**config.mk**
```make
export PLATFORM = asap7
export DESIGN_NAME = mem_port_controller
export DESIGN_NICKNAME = d
export VERILOG_FILES = /design/src/rtl/mem_port_controller.sv
export SDC_FILE = /design/constraint.sdc
export NUM_CORES = 1
export LEC_CHECK = 0
export CAP_MARGIN = 20
export CORE_MARGIN = 0.5
export CORE_UTILIZATION = 42
export CORNER = TC
export DETAILED_ROUTE_END_ITERATION = 12
export DONT_BUFFER_PORTS = 1
export SYNTH_ARGS = -nofsm -noshare
export SYNTH_HDL_FRONTEND = slang
export SYNTH_SLANG_ARGS = --single-unit
```
**constraint.sdc**
```tcl
# times in ps, capacitances in fF
create_clock -name i_clk -period 850 [get_ports i_clk]
set_input_delay 85 -clock i_clk [delete_from_list [all_inputs] [get_ports i_clk]]
set_output_delay 85 -clock i_clk [all_outputs]
set_load 0.5 [all_outputs]
```
**src/rtl/mem_port_controller.sv**
```systemverilog
// Memory-port slave: runs one load/store at a time on a word-wide byte-enabled SRAM.
// Byte/half/word at any offset; word-crossing accesses take two SRAM cycles.
module mem_port_controller #(
    parameter int unsigned ADDR_W = 14
) (
    input  logic              i_clk,
    input  logic              i_rst,
    input  logic              i_valid,
    input  logic              i_we,
    input  logic [31:0]       i_addr,
    input  logic [1:0]        i_width,
    input  logic [31:0]       i_data_wr,
    output logic [31:0]       o_data_rd,
    output logic              o_ready,
    output logic              o_sram_en,
    output logic              o_sram_we,
    output logic [ADDR_W-1:0] o_sram_addr,
    output logic [3:0]        o_sram_be,
    output logic [31:0]       o_sram_wdata,
    input  logic [31:0]       i_sram_rdata
);

    typedef enum logic [1:0] {IDLE, FIRST, SECOND, RESP} state_t;

    state_t              r_state;
    logic                r_we;
    logic                r_split;
    logic [1:0]          r_off;
    logic [31:0]         r_dmask;
    logic [ADDR_W-1:0]   r_wa1;
    logic [3:0]          r_be_hi;
    logic [31:0]         r_wdata_hi;
    logic [31:0]         r_word0;

    logic                r_ready;
    logic                r_sram_en;
    logic                r_sram_we;
    logic [ADDR_W-1:0]   r_sram_addr;
    logic [3:0]          r_sram_be;
    logic [31:0]         r_sram_wdata;

    logic [1:0]          w_off;
    logic [2:0]          w_nbytes;
    logic [7:0]          w_mask8_base;
    logic [31:0]         w_dmask;
    logic [7:0]          w_m8;
    logic [63:0]         w_w64;
    logic                w_split;
    logic [ADDR_W-1:0]   w_wa0;
    logic [ADDR_W-1:0]   w_wa1;
    logic [31:0]         w_rd_lo;
    logic [31:0]         w_rd_shift;
    logic                w_unused_addr;

    // Request decode works on the live inputs; it only matters in the IDLE sampling cycle.
    always_comb begin
        w_off = i_addr[1:0];
        case (i_width)
            2'd0: begin
                w_nbytes     = 3'd1;
                w_mask8_base = 8'h01;
                w_dmask      = 32'h0000_00FF;
            end
            2'd1: begin
                w_nbytes     = 3'd2;
                w_mask8_base = 8'h03;
                w_dmask      = 32'h0000_FFFF;
            end
            default: begin
                w_nbytes     = 3'd4;
                w_mask8_base = 8'h0F;
                w_dmask      = 32'hFFFF_FFFF;
            end
        endcase
    end

    assign w_m8    = w_mask8_base << w_off;
    assign w_w64   = {32'd0, i_data_wr & w_dmask} << {w_off, 3'b000};
    assign w_split = ({1'b0, w_off} + w_nbytes) > 3'd4;
    assign w_wa0   = i_addr[ADDR_W+1:2];
    assign w_wa1   = w_wa0 + ADDR_W'(1);

    assign w_unused_addr = ^i_addr[31:ADDR_W+2];

    // Non-split loads have every byte in the word arriving now; split loads pair it with word0.
    assign w_rd_lo    = r_split ? r_word0 : i_sram_rdata;
    assign w_rd_shift = 32'({i_sram_rdata, w_rd_lo} >> {r_off, 3'b000});

    always_ff @(posedge i_clk or posedge i_rst) begin
        if (i_rst) begin
            r_state      <= IDLE;
            r_we         <= 1'b0;
            r_split      <= 1'b0;
            r_off        <= 2'd0;
            r_dmask      <= 32'd0;
            r_wa1        <= '0;
            r_be_hi      <= 4'd0;
            r_wdata_hi   <= 32'd0;
            r_word0      <= 32'd0;
            r_ready      <= 1'b0;
            r_sram_en    <= 1'b0;
            r_sram_we    <= 1'b0;
            r_sram_addr  <= '0;
            r_sram_be    <= 4'd0;
            r_sram_wdata <= 32'd0;
        end else begin
            r_ready      <= 1'b0;
            r_sram_en    <= 1'b0;
            r_sram_we    <= 1'b0;
            r_sram_addr  <= '0;
            r_sram_be    <= 4'd0;
            r_sram_wdata <= 32'd0;
            case (r_state)
                IDLE: begin
                    if (i_valid) begin
                        r_we         <= i_we;
                        r_split      <= w_split;
                        r_off        <= w_off;
                        r_dmask      <= w_dmask;
                        r_wa1        <= w_wa1;
                        r_be_hi      <= w_m8[7:4];
                        r_wdata_hi   <= w_w64[63:32];
                        r_sram_en    <= 1'b1;
                        r_sram_we    <= i_we;
                        r_sram_addr  <= w_wa0;
                        r_sram_be    <= w_m8[3:0];
                        r_sram_wdata <= w_w64[31:0];
                        r_state      <= FIRST;
                    end
                end
                FIRST: begin
                    if (r_split) begin
                        r_sram_en    <= 1'b1;
                        r_sram_we    <= r_we;
                        r_sram_addr  <= r_wa1;
                        r_sram_be    <= r_be_hi;
                        r_sram_wdata <= r_wdata_hi;
                        r_state      <= SECOND;
                    end else begin
                        r_ready <= 1'b1;
                        r_state <= RESP;
                    end
                end
                SECOND: begin
                    if (!r_we) begin
                        r_word0 <= i_sram_rdata;
                    end
                    r_ready <= 1'b1;
                    r_state <= RESP;
                end
                default: begin
                    r_state <= IDLE;
                end
            endcase
        end
    end

    assign o_ready      = r_ready;
    assign o_sram_en    = r_sram_en;
    assign o_sram_we    = r_sram_we;
    assign o_sram_addr  = r_sram_addr;
    assign o_sram_be    = r_sram_be;
    assign o_sram_wdata = r_sram_wdata;
    assign o_data_rd    = (r_state == RESP && !r_we) ? (w_rd_shift & r_dmask) : 32'd0;

endmodule

```
Yosys cells after proc, flatten, opt, wreduce, memory -nomap -nowiden:

Cells that the tools add are included.

* reductions and logical operators: 6
* $add $sub $neg: 2
* bitwise gates (word level): 3
* mux-type cells: 25
* $lt $le $gt $ge: 1
* equality and inequality tests: 5
* shifts and indexed selects: 3

Operator list (count)
* 2-to-1 mux 32 bit: 4
* case mux 32 bit (2 select lines): 2
* AND 32 bit: 2
* left shift 32 x 5 -> 64 bit: 1
* right shift 64 x 5 -> 32 bit: 1
* 2-to-1 mux 14 bit: 2
* case mux 14 bit (2 select lines): 1
* case mux 4 bit (2 select lines): 2
* adder 14 x 1 -> 14 bit (second input constant): 1
* 2-to-1 mux 4 bit: 2
* left shift 8 x 2 -> 8 bit: 1
* 2-to-1 mux 1 bit: 6
* case mux 1 bit (2 select lines): 3
* case mux 2 bit (3 select lines): 1
* case mux 3 bit (2 select lines): 1
* equality test 2 x 1 -> 1 bit (second input constant): 2
* equality test 2 bit (second input constant): 2
* zero test 2 bit: 2
* AND reduction 2 bit: 2
* adder 2 x 3 -> 3 bit: 1
* > comparator 3 bit (second input constant): 1
* 2-to-1 mux 2 bit: 1
* != test 2 bit (second input constant): 1
* logical AND 1 bit: 1
* other kinds (2): 2

* output and inout bits: 85
* bits in registers: 173
* word-level logic and storage cells: 60

Logic depth before layout (Yosys ltp):

Gate-level depths: netlist (run 1).

* depth after elaboration: 6
* mapped depth: 6
* depth with buffers taken out: 4

Worst setup path after synthesis (run 1):

No wires, ideal clock.

* path kind: register -> output
* start point: reg r_split
* end point: out o_data_rd[2]
* data required time: 765.0 ps
* stages on the path, launching flop included: 6
* slack: 538.5 ps
* arrival time: 226.5 ps
* path through: DFFASRHQNx1 -> INVx1 -> BUFx2 -> OA211x2 -> AO211x2 -> OA211x2

* longest elaborated chain between the ends: 4

RTL lines
* from (decl): RTL line 27 `logic r_split;`
* from (signal assigned): RTL line 117 `r_split <= w_split;`
* 2-to-1 mux 32 bit: RTL line 86 `assign w_rd_lo = r_split ? r_word0 : i_sram_rdata;`
* right shift 64 x 5 -> 32 bit: RTL line 87 `assign w_rd_shift = 32'({i_sram_rdata, w_rd_lo} >> {r_off, 3'b000});`
* AND 32 bit: RTL line 164 `assign o_data_rd = (r_state == RESP && !r_we) ? (w_rd_shift & r_dmask) : 32'd0;`
* 2-to-1 mux 32 bit: RTL line 164
* to (decl): RTL line 13 `output logic [31:0] o_data_rd,`

Every way passes these cells.

Worst setup path in the final report (run 1):

* start point: reg r_off[0]
* end point: out o_data_rd[24]

* longest elaborated chain between the ends: 3

RTL lines
* from (decl): RTL line 28 `logic [1:0] r_off;`
* from (signal assigned): RTL line 118 `r_off <= w_off;`
* right shift 64 x 5 -> 32 bit: RTL line 87
* AND 32 bit: RTL line 164
* 2-to-1 mux 32 bit: RTL line 164

Every way passes these cells.

==> results of run 1 <==
[cells by family after synthesis]
kind of cell,Yosys count,synth area share
other,1,0.000382
buffers and inverters,192,0.0908
AOI/OAI and AO/OA,304,0.310
DFF,134,0.444
xor gates and xnor gates,9,0.0127
and+or+nand+nor,180,0.142
[worst max-delay path by stage]
stage,startpoint,end,cells after the start
5_1_grt,r_off[0],o_data_rd[24],5
6_report,r_off[0],o_data_rd[24],5
2_1_floorplan,i_rst,o_ready,1
3_3_place_gp,r_off[0],o_data_rd[8],5
4_1_cts,r_off[0],o_data_rd[8],5
3_5_place_dp,r_off[0],o_data_rd[8],5
[final cells by class]
| cell class | instances | area (sq um) |
|---|---|---|
| clock buffer | 18 | 3.57 |
| clock inverter | 14 | 2.64 |
| fill | 1457 | 138 |
| inverter | 128 | 5.64 |
| multi-input combinational | 493 | 53.1 |
| sequential | 134 | 50.8 |
| tap | 120 | 3.50 |
| tie | 134 | 5.86 |
| timing repair buffer | 37 | 2.80 |
[repair_timing]
action,CTS,global route
hold buffers,3,27
endpoints found under the hold margin,3,27
setup buffers,0,0
endpoints found under the setup margin,0,0
[critical path: stages, from the launching register on]
cell	delay, ps
DFFASRHQNx1	55
BUFx3	71
INVx1	154
AND2x2	61
AO21x1	26
OA211x2	36
[per-stage QoR]
step	setup WS [ps]	power, mW	std cells
after detailed placement	342	0.712	1016
after global routing	213	0.936	1078
after global placement	341	0.710	1016
after CTS	251	0.904	1051
after floorplan	404	0.684	953
final	253	0.903	1078
[report_power, final]
| part | switching (mW) | internal [mW] |
|---|---|---|
| clock network | 0.0921 | 0.0989 |
| logic | 0.195 | 0.208 |
| registers | 0.0449 | 0.264 |
[metal layers]
layer	GRT usage	part of all wire
M7	0	0
M6	0	0
M5	0.0312	0.041
M4	0.0461	0.12
M3	0.207	0.49
M2	0.220	0.35
[cells in the final DEF, fill, tap and decap left out, types with 4 or more instances in the layout]
| master | synthesis | routed |
|---|---|---|
| AOI21x1 | 7 | 7 |
| NOR2x1 | 4 | 4 |
| OA211x2 | 64 | 64 |
| XOR2x2 | 5 | 5 |
| NAND2x1 | 65 | 65 |
| BUFx10 | 0 | 17 |
| INVx1 | 128 | 127 |
| TIEHIx1 | 1 | 134 |
| AO22x1 | 14 | 14 |
| DFFASRHQNx1 | 134 | 134 |
| OA21x2 | 52 | 52 |
| AO211x2 | 16 | 16 |
| AO22x2 | 8 | 8 |
| BUFx2 | 56 | 30 |
| AND2x2 | 59 | 59 |
| AND3x1 | 19 | 19 |
| AO21x1 | 90 | 90 |
| OR2x2 | 25 | 25 |
| AO32x1 | 32 | 32 |
| BUFx3 | 8 | 7 |
| AO222x2 | 16 | 16 |
[sequential cells by signal, indices dropped and copies added, names as in the netlist, 2 cells and up]
| register | flops |
|---|---|
| o_sram_addr | 14 |
| r_wdata_hi | 24 |
| r_be_hi | 2 |
| r_dmask | 3 |
| r_state | 2 |
| o_sram_wdata | 32 |
| r_wa1 | 14 |
| o_sram_be | 4 |
| r_off | 2 |
| r_word0 | 32 |
==> summary.md, run 1 <==
| Metric | Value |
|---|---|
| Synth Register Bits | 134 |
| Synth cell types | 29 |
| Cell area after synthesis | roughly 110 sq um |
| Ys Warns | 1 |
| Area leader, netlist | DFFASRHQNx1 |
| Worst rel slew slack | 0.153 |
| CTS resizes | 0 |
| Worst setup EP type | output port |
| Setup Viol. Count Final | 0 |
| DR DRC count | 0 |
| Min Hold Slack | 5.12 ps |
| R2R setup slack | 401 ps |
| Seq/Total Area, Yosys | 0.444 |
| RSZ-0062 raised after global routing | false |
| Initial Utilization | 0.430 |
| Fin area | around 130 sq um |
| Dpl hpwl | 1760 um |
| Drt initial violations | 247 |
| Routed WL | 2650 um |
| Wire length on M2 | around 920 um |
| Clk_skew | 5.65 ps |
| Via count | 8205 |
| Max IR drop VDD | 3.02 mV |
| R2R depth | 5 |
| Power Density | roughly 7000 nW/um^2 |
| Boundary pin count | around 190 |
| FF-to-FF End | o_sram_wdata[5] |
| Top post-synthesis cells by area | DFFASRHQNx1 44%, AO21x1 6.9%, OA211x2 6.5%, NAND2x1 5.0%, INVx1 4.9% |
| Hold path startpoint | i_sram_rdata[4] |
| Avg Cell Area, Syn | 0.139 sq um |
| Skew-Pair Late Insertion Delay | 84 ps |
| Least-Margin Pin Slew | approximately 270 ps |
| DIE HEIGHT | 17.5 um |
| Post-layout net count | 1047 |
| Number of port buffers | 0 |
| Max clock buf depth | 2 |
| First-pass GRT wire length | 3930 um |
| Vias in the first global route | 7323 |
| Worst R2R Start | r_split |
| Pin count of the biggest net entering global routing | slightly above 80 |
| GRT Total Usage | 0.102 |
| Core ar. | 266 sq um |
| Slew Limit Fails | 0 |
| Area delta synth->final | 11.9% |
| 1st-pass router iterations | 4 |
| Top-area cell type share of the netlist area | 0.444 |
| Vias per cell | about 7.6 |
| Max Cap Viol | 0 |
| Routed wl M3 | 1300 um |
| Leak pwr | 82.8 nW |
| CP max FO | 81 |
| CTS H-tree depth | 4 |
| Routed len/inst | around 2.5 um |
| Dpl cell area | ~120 sq um |
| Asr flop ratio synth | 1.00 |
| Fin Setup TNS | 0 ps |
| Final hold violations | 0 |
| Top-count cell post-synth | DFFASRHQNx1 |
| Die area | 306 sq um |
| Critical path required time | 765 ps |
| Share of cells above drive strength 1 | 0.335 |
| Routed Antenna Nets | 0 |
| Worst-path clk slew | 19 ps |
| Synth Flop Type | DFFASRHQNx1 |
| Worst Hold Endpoint | r_word0[4] |
| RePlAce Congestion | 0.531 |
| Fmax | 1670 MHz |
| Setup CP Type | reg2out |
| CTS tree | done |
| # rows | 60 |
| M4 WL | roughly 320 um |
| Worst Hold Depth | 1 |
| Clock Sinks | 134 |
| Total grt overflow | 0 |
| Ant diodes | 0 |
| Commonest cells post-synth | 134 x DFFASRHQNx1, 128 x INVx1, 90 x AO21x1 |
| Fin crit period | roughly 600 ps |
| CTS root buf | BUFx4 |
| TritonCTS buffer count | 17 |
| Worst Hold Class | in2reg |
| Cells after synthesis | 820 |
| Crit share post-route | 0.702 |
| Setup crit start kind | flop |
| Worst EP arrival | 512 ps |
| Core Util, Final | 0.481 |
| Outcome | completed |
| DIE WIDTH | between 15 and 20 um |
(Power assumes the default switching activity.)
==> run 2: changes to the inputs <==
==> constraint.sdc (replaced) <==
# times in ps, capacitances in fF
create_clock -name i_clk -period 540 [get_ports i_clk]
set_input_delay 54 -clock i_clk [delete_from_list [all_inputs] [get_ports i_clk]]
set_output_delay 54 -clock i_clk [all_outputs]
set_load 0.5 [all_outputs]
==> run 2 against run 1 <==
  * Utilization grew 3.8 points
  * Worst setup slack worse by 170 ps
  * Critical path depth unchanged
  * Routed wire length rose by 7.5%
  * Largest cell class unchanged
==> summary.md, run 2 (synthesis results as in run 1) <==
| Metric | Value |
|---|---|
| Outcome | completed |
| Die area | 306 sq um (unchanged) |
| Initial Utilization | 0.430 (unchanged) |
| Post-Place Cells | 1017 (+0.098%) |
| Pin count of the biggest net entering global routing | 101 (+23%) |
| RSZ-0062 raised after global routing | false |
| Share of cells above drive strength 1 | 0.419 (+0.0843) |
| Total setup buffers inserted after CTS | 0 (unchanged) |
| Worst-path clk slew | 18 ps (about the same) |
| DIE HEIGHT | 17.5 um (unchanged) |
| CTS tree | done |
| Max clock buf depth | 2 (unchanged) |
| Dpl hpwl | 1770 um (+0.68%) |
| Routed WL | 2850 um (+7.5%) |
| DR DRC count | 0 (unchanged) |
| First-pass GRT wire length | 4270 um (+8.5%) |
| Ant diodes | 0 (unchanged) |
| DIE WIDTH | 17.5 um (unchanged) |
| Fin crit period | 460 ps |
| Routed len/inst | 2.34 um (-4.8%) |
| Via count | 8882 (+8.3%) |
| # rows | 60 (unchanged) |
| Clock Sinks | 134 (unchanged) |
| Clk_skew | 6.58 ps (+0.923 ps) |
| Worst Hold Class | in2reg |
| Worst rel slew slack | 0.162 (+0.00858) |
| CTS H-tree depth | 4 (unchanged) |
| Fin Setup TNS | 0 ps (unchanged) |
| Boundary pin count | 187 (unchanged) |
| Routed Antenna Nets | 0 (unchanged) |
| Dpl cell area | 120 sq um (+0.12%) |
| Slew Limit Fails | 0 (unchanged) |
| Total grt overflow | 0 (unchanged) |
| Max IR drop VDD | 4.67 mV (+55%) |
| Most common cell after layout, fill and taps aside | BUFx2 |
| GRT Total Usage | 0.111 (+0.00836) |
| Area delta synth->final | 20.8% |
| CP max FO | 80 (-1.2%) |
| Setup CP Type | reg2out |
| CTS resizes | 0 (unchanged) |
| Critical path required time | 486 ps (-279 ps) |
| Final hold violations | 0 (unchanged) |
| Drt initial violations | 245 (-0.81%) |
| Max Cap Viol | 0 (unchanged) |
| Number of port buffers | 0 (unchanged) |
| Vias per cell | 7.30 (-4.1%) |
| Most frequent cells in the layout | 168 x BUFx2, 134 x DFFASRHQNx1, 134 x TIEHIx1 |
| RePlAce Congestion | 0.536 (+1.0%) |
| Finished Layout Cells | 1217 (+13%) |
| Setup crit start kind | flop |
| Vias in the first global route | 8011 (+9.4%) |
| CTS root buf | BUFx4 |
| Worst EP arrival | 406 ps (-106 ps) |
| Worst setup EP type | output port |
| Leak pwr | 93.8 nW (+13%) |
| Crit share post-route | 0.852 |
| Core ar. | 266 sq um (unchanged) |
| Setup Viol. Count Final | 0 (unchanged) |
| Skew-Pair Late Insertion Delay | 86 ps (+2 ps) |
| 1st-pass router iterations | 4 (unchanged) |
| Post-layout net count | 1186 (+13%) |
| Power Density | 10900 nW/um^2 (+55%) |
| CTS Hold Bufs | 147 (+144) |
| TritonCTS buffer count | 17 (unchanged) |
| Least-Margin Pin Slew | 268 ps (-2.75 ps) |
| Fin area | 138 sq um (+8.0%) |
| Fmax | 2170 MHz |
run 2: cell types whose count changed in the layout (fill, tap and decap cells not counted), sizes merged:
cell	before	now
BUF	55	194
run 2: final timing paths:
path / from / end / slack [ps] / depth (start not counted)
worst max-delay path: r_off[0] / o_data_rd[1] / 80 / 5
worst min-delay path: i_addr[2] / r_wa1[0] / 3 / 3
worst max register to register: r_split / o_sram_wdata[0] / 180 / 5
worst min register to register: r_wa1[0] / r_wa1[0] / 57 / 1
max in group asynchronous: i_rst / o_sram_wdata[7] / 380 / 3
min in group asynchronous: i_rst / o_sram_addr[1] / 10 / 2
run 2: final cells by class:
cell class	instances	area (sq um)
Tap cell	120	3.50
Clock buffer	18	3.57
Timing Repair Buffer	176	13.0
Sequential cell	134	50.8
Multi-Input combinational cell	493	53.1
Clock inverter	14	2.62
Fill cell	1482	128
Tie cell	134	5.86
Inverter	128	5.64
run 2: stage by stage:
stage	total power [mW]	utilization	worst slack, ps	hold slack (ps)
detailed placement	1.12	0.450	186	58.0
CTS	1.51	0.514	102	0.194
global route	1.56	0.519	81.6	0.247
finish	1.51	0.519	79.7	3.19
global placement	1.12	0.450	187	57.5
floorplan	1.08	-	125	56.0
run 2: critical path, stage by stage (launching register included):
cell,delay [ps]
DFFASRHQNx1,61
BUFx3,61
AND2x2,60
AO21x1,26
AO211x2,25
OA211x2,39
run 2: per-layer routing:
layer | routed length [um] | vias to the layer above | track usage
M7 | 0 | - | 0
M6 | 0 | 0 | 0
M5 | 110 | 2 | 0.0298
M4 | 347 | 113 | 0.0369
M3 | 1410 | 662 | 0.226
M2 | 984 | 4876 | 0.251
M1 | - | 3229 | -
run 2: power breakdown:
| group | total (mW) | leakage, nW | switching (mW) | internal (mW) |
|---|---|---|---|---|
| logic | 0.729 | 64.3 | 0.341 | 0.388 |
| clock network | 0.302 | 7.41 | 0.147 | 0.155 |
| registers | 0.478 | 22.1 | 0.0626 | 0.415 |
| total | 1.51 | 93.8 | 0.550 | 0.958 |
==> run 3: changes to the inputs <==
==> constraint.sdc (replaced) <==
# times in ps, capacitances in fF
create_clock -name i_clk -period 465 [get_ports i_clk]
set_input_delay 46.5 -clock i_clk [delete_from_list [all_inputs] [get_ports i_clk]]
set_output_delay 46.5 -clock i_clk [all_outputs]
set_load 0.5 [all_outputs]
==> run 3 against run 2 <==
  * Critical path depth decreased by 1
  * Sequential share of layout area decreased by 0.57 points
  * Non-clock buffer count increased by 36
  * Total power increased by 16%
==> summary.md, run 3 (synthesis results as in run 1) <==
| Metric | Value |
|---|---|
| Drt initial violations | 230 (-6.1%) |
| Slowest stage cell, crit path | OA211x2 |
| CTS Hold Bufs | 175 (+19%) |
| Fillers | 1516 (+2.3%) |
| DIE WIDTH | 17.5 um (unchanged) |
| Initial Utilization | 0.430 (unchanged) |
| Outcome | completed |
| Setup slack after placement | 117 ps (-68.3 ps) |
| 1st-pass router iterations | 4 (unchanged) |
| Routed Antenna Nets | 0 (unchanged) |
| CP most frequent cell | OA211x2 |
| Register area | 50.8 sq um (unchanged) |
| Setup WS post-layout | 41.4 ps (-38.2 ps) |
| Post-layout net count | 1222 (+3.0%) |
| Setup Viol. Count Final | 0 (unchanged) |
| Most common cell after layout, fill and taps aside | BUFx2 |
| Crit share post-route | 0.911 |
| Area delta synth->final | 22.7% |
| Worst EP arrival | 377 ps (-29 ps) |
| Critical path required time | 419 ps (-68 ps) |
| Power Density | 12400 nW/um^2 (+14%) |
| CTS tree | done |
| Dpl hpwl | 1790 um (+1.3%) |
| Slew Limit Fails | 0 (unchanged) |
| DR DRC count | 0 (unchanged) |
| Setup crit start kind | flop |
| Boundary pin count | 187 (unchanged) |
| First-pass GRT wire length | 4290 um (+0.52%) |
| Routed WL | 2830 um (-0.84%) |
| Worst rel slew slack | 0.341 (+0.179) |
| Number of port buffers | 0 (unchanged) |
| Total grt overflow | 0 (unchanged) |
| CP max FO | 33 (-59%) |
| Ant diodes | 0 (unchanged) |
| Clock Sinks | 134 (unchanged) |
| CTS root buf | BUFx4 |
| Routed len/inst | 2.26 um (-3.7%) |
| Worst-path clk slew | 16 ps (about the same) |
| GRT Total Usage | 0.111 (about the same) |
| Share of cells above drive strength 1 | 0.438 (+0.0185) |
| Least-Margin Pin Slew | 211 ps (-57.2 ps) |
| Post-Place Cells | 1022 (+0.49%) |
| Vias in the first global route | 8245 (+2.9%) |
| Max IR drop VDD | 5.02 mV (+7.4%) |
| Final hold violations | 0 (unchanged) |
| Fin crit period | between 400 and 500 ps |
| RePlAce Congestion | 0.548 (+2.3%) |
| Pwr Total | 1.75 mW (+16%) |
| Multi-input gate area | 53.1 sq um (unchanged) |
| Setup CP Type | reg2out |
| CTS resizes | 0 (unchanged) |
| Clk_skew | 5.98 ps (-0.601 ps) |
| RSZ-0062 raised after global routing | false |
| Max clock buf depth | 2 (unchanged) |
| Max Cap Viol | 0 (unchanged) |
| Via count | 8994 (+1.3%) |
| Largest stage delay, worst path | 85 ps (+23 ps) |
| Fmax | 2360 MHz |
| Total setup buffers inserted after CTS | 0 (unchanged) |
| Finished Layout Cells | 1253 (+3.0%) |
| DIE HEIGHT | 17.5 um (unchanged) |
| # rows | 60 (unchanged) |
| Leak pwr | 97.1 nW (+3.5%) |
| Critical path cell sequence | INVx1, OA211x2, AO21x1, OA211x2 |
| Die area | 306 sq um (unchanged) |
| Pin count of the biggest net entering global routing | 87 (-14%) |
| TritonCTS buffer count | 17 (unchanged) |
| Core ar. | 266 sq um (unchanged) |
| Worst setup EP type | output port |
| Most frequent cells in the layout | 200 x BUFx2, 134 x DFFASRHQNx1, 134 x TIEHIx1 |
| Worst Hold Class | in2reg |
| CTS H-tree depth | 4 (unchanged) |
| Fin Setup TNS | 0 ps (unchanged) |
| Skew-Pair Late Insertion Delay | 85 ps (about the same) |
| Vias per cell | 7.18 (-1.6%) |
-- run 3: final timing paths --
| kind | cells after the start | start | to | slack (ps) |
|---|---|---|---|---|
| setup reg to reg | 5 | r_state[1] | r_wdata_hi[7] | 91 |
| setup / recovery | 4 | r_split | o_data_rd[3] | 41 |
| min in group asynchronous | 2 | i_rst | o_sram_addr[1] | 5 |
| hold reg to reg | 1 | r_wa1[7] | r_wa1[7] | 58 |
| max in group asynchronous | 3 | i_rst | r_wdata_hi[7] | 321 |
| hold / removal | 3 | i_sram_rdata[2] | r_word0[2] | 4 |
-- run 3: final cells by class --
cell class,count,share of cell area
tie,134,0.0418
timing repair buffer,212,0.113
multi-input combinational,493,0.379
clock inverter,14,0.0148
sequential,134,0.362
tap,120,0.0249
clock buffer,18,0.0245
inverter,128,0.0402
-- run 3: metrics by stage --
step           utilization  cell area, sq um  hold WS [ps]
2_1_floorplan            -               120          52.9
3_3_place_gp         0.452               120          53.1
3_5_place_dp         0.452               120          53.3
4_1_cts              0.521               139         0.273
5_1_grt              0.528               140        0.0805
6_report             0.528               140          3.64
-- run 3: power by group --
part	internal (mW)	switching, mW	leakage (nW)
clock	0.170	0.161	6.89
sequential	0.482	0.0730	22.1
combinational	0.460	0.400	68.1
total	1.11	0.634	97.1
-- run 3: worst max-delay path: cells and delay by family (launching register included) --
| family | cells | cell delay, ps |
|---|---|---|
| buffers and inverters | 1 | 77 |
| AOI/OAI and AO/OA | 3 | 150 |
| DFF | 1 | 59 |
-- run 3: per-layer routing --
layer	wire, um	global-route usage	vias up
M3	1420	0.228	577
M6	0	0	0
M1	-	-	3300
M7	0	0	-
M4	321	0.0347	116
M5	95	0.0266	2
M2	989	0.254	4999
